## src/rtl/serial_ripple_subtractor.sv

```systemverilog
// Bit-serial subtractor: computes {BOUT, DIFF} = A - B - BIN one bit per clock,
// LSB first. It uses a single full-subtractor cell and a registered borrow.
// Operands arrive and results leave over valid/ready handshakes.
// Operand ports use [0:WIDTH-1] ordering: index 0 is the MSB, index WIDTH-1 the LSB.
module serial_ripple_subtractor #(
   parameter int WIDTH = 4
) (
   input  logic             clk,
   input  logic             rst_n,
   input  logic             in_valid,
   output logic             in_ready,
   input  logic [0:WIDTH-1] A,
   input  logic [0:WIDTH-1] B,
   input  logic             BIN,
   output logic             out_valid,
   input  logic             out_ready,
   output logic [0:WIDTH-1] DIFF,
   output logic             BOUT
);

   localparam int CW = $clog2(WIDTH);
   localparam logic [CW-1:0] LAST = CW'(WIDTH - 1);

   localparam logic [1:0] IDLE = 2'd0;
   localparam logic [1:0] RUN  = 2'd1;
   localparam logic [1:0] DONE = 2'd2;

   logic [1:0]       state;
   logic [0:WIDTH-1] a_sr;      // minuend, shifted toward the LSB end each RUN cycle
   logic [0:WIDTH-1] b_sr;      // subtrahend, shifted the same way
   logic [0:WIDTH-1] part;      // partial difference assembled bit by bit
   logic             br;        // borrow into the bit being processed
   logic [CW-1:0]    cnt;       // bits already processed

   logic             a_bit;
   logic             b_bit;
   logic             d;
   logic             br_next;
   logic [CW-1:0]    idx;
   logic [0:WIDTH-1] part_next;

   assign in_ready = (state == IDLE) && rst_n;

   // Full-subtractor cell on the current LSB and the partial result with the new bit inserted
   always_comb begin
      // NOTE: every always_comb output gets a default first so no path leaves it unassigned (no latch).
      part_next = part;
      a_bit     = a_sr[WIDTH-1];
      b_bit     = b_sr[WIDTH-1];
      d         = a_bit ^ b_bit ^ br;
      br_next   = (~a_bit & b_bit) | (~a_bit & br) | (b_bit & br);
      idx       = LAST - cnt;
      part_next[idx] = d;
   end

   // Control FSM, serial datapath and result registers
   always_ff @(posedge clk or negedge rst_n) begin
      if (!rst_n) begin
         // NOTE: sequential state uses non-blocking assignments so every flop samples pre-edge values.
         state     <= IDLE;
         a_sr      <= '0;
         b_sr      <= '0;
         part      <= '0;
         br        <= 1'b0;
         cnt       <= '0;
         DIFF      <= '0;
         BOUT      <= 1'b0;
         out_valid <= 1'b0;
      end else begin
         case (state)
            IDLE: begin
               if (in_valid) begin
                  a_sr  <= A;
                  b_sr  <= B;
                  br    <= BIN;
                  part  <= '0;
                  cnt   <= '0;
                  state <= RUN;
               end
            end
            RUN: begin
               a_sr <= a_sr >> 1;
               b_sr <= b_sr >> 1;
               br   <= br_next;
               part <= part_next;
               cnt  <= cnt + 1'b1;
               if (cnt == LAST) begin
                  // The final bit goes straight into DIFF so the result appears in one update.
                  DIFF      <= part_next;
                  BOUT      <= br_next;
                  out_valid <= 1'b1;
                  cnt       <= '0;
                  state     <= DONE;
               end
            end
            DONE: begin
               if (out_ready) begin
                  out_valid <= 1'b0;
                  state     <= IDLE;
               end
            end
            default: state <= IDLE;
         endcase
      end
   end

endmodule

```

## config.mk

```make
export PLATFORM = asap7
export DESIGN_NAME = serial_ripple_subtractor
export DESIGN_NICKNAME = d
export VERILOG_FILES = /design/src/rtl/serial_ripple_subtractor.sv
export SDC_FILE = /design/constraint.sdc
export NUM_CORES = 1
export LEC_CHECK = 0
export BUFFER_PORTS_ARGS = -buffer_cell BUFx4_ASAP7_75t_R
export CAP_MARGIN = 15
export CORE_MARGIN = 1.5
export CORE_UTILIZATION = 60
export CORNER = TC
export DETAILED_ROUTE_END_ITERATION = 10
export PLACE_DENSITY = 0.85
export SYNTH_ARGS = -nofsm -noshare
export SYNTH_HDL_FRONTEND = slang
export SYNTH_SLANG_ARGS = --single-unit
```

## constraint.sdc

```tcl
# times in ps, capacitances in fF
create_clock -name clk -period 370 [get_ports clk]
set_input_delay 18.5 -clock clk [delete_from_list [all_inputs] [get_ports clk]]
set_output_delay 18.5 -clock clk [all_outputs]
set_load 5 [all_outputs]
```

==> results by group <==
Run status
  – Status: finished clean

Route
  – Total routed wirelength: between 200 and 300 um
  – Vias per inst: approximately 5.9
  – DRC viols: 0
  – Initial DRC count: 8
  – TritonRoute pass-1 iters: 2
  – DRT M2 WL: 104 um
  – M4 routed WL: 25 um
  – Total number of vias: between 1k and 1.5k
  – M3 Wirelength: 153 um
  – Wire length per cell: 1.500 um
  – Antenna Violating Nets Remaining: 0

Yosys
  – Cells after Synth: 119
  – Synth area leader: DFFASRHQNx1
  – #FFs+latches synth: 22
  – Synth top cells by count: 24 x INVx1, 22 x DFFASRHQNx1, 11 x OR3x1, 9 x AO21x1
  – Area contributors post-synth: DFFASRHQNx1 49%, INVx1 6.2%, OR3x1 5.7%, AOI21x1 4.8%, OA211x2 4.8%
  – Async S/R FF share, synth: 100.0%
  – Synth warn: 1
  – Synth top area share: 49.27%
  – Syn_area_per_cell: about 0.14 um2
  – Top FF cell, synth: DFFASRHQNx1
  – Post-Syn Area: 16.93 um2
  – Post-synthesis sequential area ratio: roughly 50%
  – Most frequent cell after synthesis: INVx1
  – Cell variety after synth: 25

Placement
  – Post-DP HPWL: 224.3 um
  – Setup WS pre-CTS: 110.7 ps
  – Routability cong.: 0.4780
  – IO Port Bufs: 19

STA
  – WHS: roughly 11 ps
  – Tcrit/Tclk final: between 70% and 80%
  – Setup-failing EPs final: 0
  – Max Clock Skew: roughly 4.2 ps
  – Slew Limit Fails: 0
  – Setup TNS: 0 ps
  – RSZ-0062 raised after global routing: no
  – Achievable clock frequency: between 3 and 4 GHz
  – Relative slew slack: 65.63%
  – Post-layout minimum cycle time: 265.2 ps
  – Final Hold Viols: 0
  – PnR worst setup slack: approximately 100 ps
  – Worst-margin pin slew: 110.0 ps

Power and ir drop
  – Clock Power Share: 9.2%
  – Switching Share: 40.85%
  – Sequential share of power: 35.4%
  – Pwr dens: 20060 nW/um2
  – Maximum vdd drop: 10.10 mV
  – Gate power share: 55.4%
  – Sw Pwr: 0.0001711 W
  – Lkg Pwr: 13.27 nW
  – Cell-internal power: around 0.00025 W

Global route
  – Vias in the first global route: 1139
  – GR Overflow Total: 0
  – GRT Overall Usage: 5.597%
  – Wire length of the first global-routing pass: slightly above 500 um
  – Largest net degree at the start of global routing: 23

Clocking
  – Clock sinks: 22
  – Clock slew at reported path FFs: approximately 37 ps
  – CTS Buf Count: 3
  – Root buf cell: BUFx2
  – CTS tree: built
  – Cts hold-fix bufs: 3
  – Postcts setup bufs: 0
  – Post-CTS Resized: 0
  – Htree depth: 1
  – Clock tree buffer depth: 2
  – Worst skew pair latency: 47 ps

Floorplan
  – Initial Utilization: roughly 62%
  – Ports: 20
  – # rows: 19
  – Die Ht: 8.311 um
  – Core area: 27.15 um2
  – Chip Width: 8.311 um
  – Die area: 69.07 um2

Setup path
  – CP top delay family: flip-flops
  – Crit path capture type: flop
  – Critical path depth: 4
  – R2R depth: 4
  – Crit path max-delay cell type: DFFASRHQNx1
  – Critical path buffers and inverters: 1
  – Reg-to-Reg End: a_sr[1]
  – R2r setup slk: 105 ps
  – Critical path's largest stage delay: 109 ps
  – Crit Path Max Fanout: 15
  – Cells along the critical path: INVx1 > AND2x2 > OA211x2 > AOI21x1
  – Worst setup SP type: flop
  – Worst path required time: roughly 400 ps
  – Signal arrival time at the worst endpoint: approximately 290 ps
  – Setup CP Type: flop to flop
  – FF-to-FF Start: state[0]

Worst hold path
  – Worst Hold Path EP: b_sr[0]
  – Origin of the worst min-delay path: B[0]
  – HP Class: primary input to flop
  – WHS Path Cells: 3

Run
  – Max-Cap Viols: 0

Layout
  – Layout area overhead: 23.34%
  – Share of cells above drive strength 1: 31.87%
  – Layout Utilization: 76.91%
  – NumNets Final: about 180
  – Ant diodes: 0
[power by group through the flow]
stage | Clock [W] | Sequential [W] | Combinational [W]
6_report | 0.0000385 | 0.000148 | 0.000232
3_5_place_dp | 0 | 0.000151 | 0.000231
4_1_cts | 0.0000388 | 0.000148 | 0.000232
2_1_floorplan | 0 | 0.000138 | 0.000218
3_3_place_gp | 0 | 0.000149 | 0.000228
5_1_grt | 0.0000406 | 0.000150 | 0.000242
[kinds of logic after synthesis]
family | count (synthesis) | share of synthesized area [%]
AO/OA/AOI/OAI | 36 | 23.17
adder cells (fa/ha/maj) | 1 | 1.206
buffers and inverters | 32 | 10.77
flip-flops | 22 | 49.27
other | 1 | 0.2584
AND/OR/NAND/NOR | 27 | 15.33
[worst max path at each step]
| stage | endpoint | slack, ps | startpoint |
|---|---|---|---|
| after floorplan | b_sr[2] | 143 | state[1] |
| after CTS | a_sr[1] | 107 | state[0] |
| after global routing | a_sr[1] | 97 | state[0] |
| after global placement | b_sr[3] | 113 | state[0] |
| final | a_sr[1] | 105 | state[0] |
| after detailed placement | a_sr[1] | 111 | state[0] |
[worst min-delay path, stage by stage]
cell and delay [ps]:
BUFx4 21, AO22x1 19, AO22x1 20
[final cells by class]
class,count,area (um2)
clock buffers,4,0.3937
fillers,125,6.269
inverters,26,1.196
flip-flops and latches,22,8.340
tie cells,22,0.9623
multi-input cells,64,6.721
well taps,38,1.108
repair buffers,22,2.158
[layout by cell type, fill, tap and decap left out]
| master | netlist | routed |
|---|---|---|
| OA21x2 | 7 | 7 |
| AO21x1 | 9 | 9 |
| NAND2x1 | 5 | 5 |
| AOI21x1 | 7 | 7 |
| BUFx8 | 0 | 1 |
| AND3x1 | 1 | 1 |
| BUFx2 | 1 | 6 |
| INVx2 | 1 | 1 |
| OA211x2 | 7 | 7 |
| DFFASRHQNx1 | 22 | 22 |
| OR2x6 | 1 | 1 |
| AND2x2 | 4 | 4 |
| OR3x2 | 1 | 1 |
| BUFx4 | 0 | 19 |
| AND4x2 | 2 | 2 |
| INVx1 | 24 | 24 |
| AO22x1 | 4 | 4 |
| NOR2x2 | 1 | 1 |
| AO32x1 | 1 | 1 |
| OAI22x1 | 1 | 1 |
| TIEHIx1 | 1 | 22 |
| INVx4 | 1 | 1 |
| OR3x1 | 11 | 11 |
| AND4x1 | 1 | 1 |
| FAx1 | 1 | 1 |
[sequential cells by signal, indices dropped and copies added, names as in the netlist]
| signal | cells |
|---|---|
| out_valid | 1 |
| DIFF | 4 |
| br | 1 |
| part | 3 |
| cnt | 2 |
| a_sr | 4 |
| BOUT | 1 |
| state | 2 |
| b_sr | 4 |
[routing by layer]
metal  track usage, %  share of wire, %
M3              11.65                52
M2              11.77                35
M5              1.832               4.4
M4              1.982               8.4
M6                  0                 0
M7                  0                 0
[metrics by stage]
step           instance area [um2]  total power, W  cells
4_1_cts                      20.88       0.0004192    198
6_report                     20.88       0.0004188    198
2_1_floorplan                17.85       0.0003561    140
3_3_place_gp                 20.27       0.0003775    191
3_5_place_dp                 20.27       0.0003817    191
5_1_grt                      20.88       0.0004328    198
No activity file was read; power rests on OpenSTA's default activity.
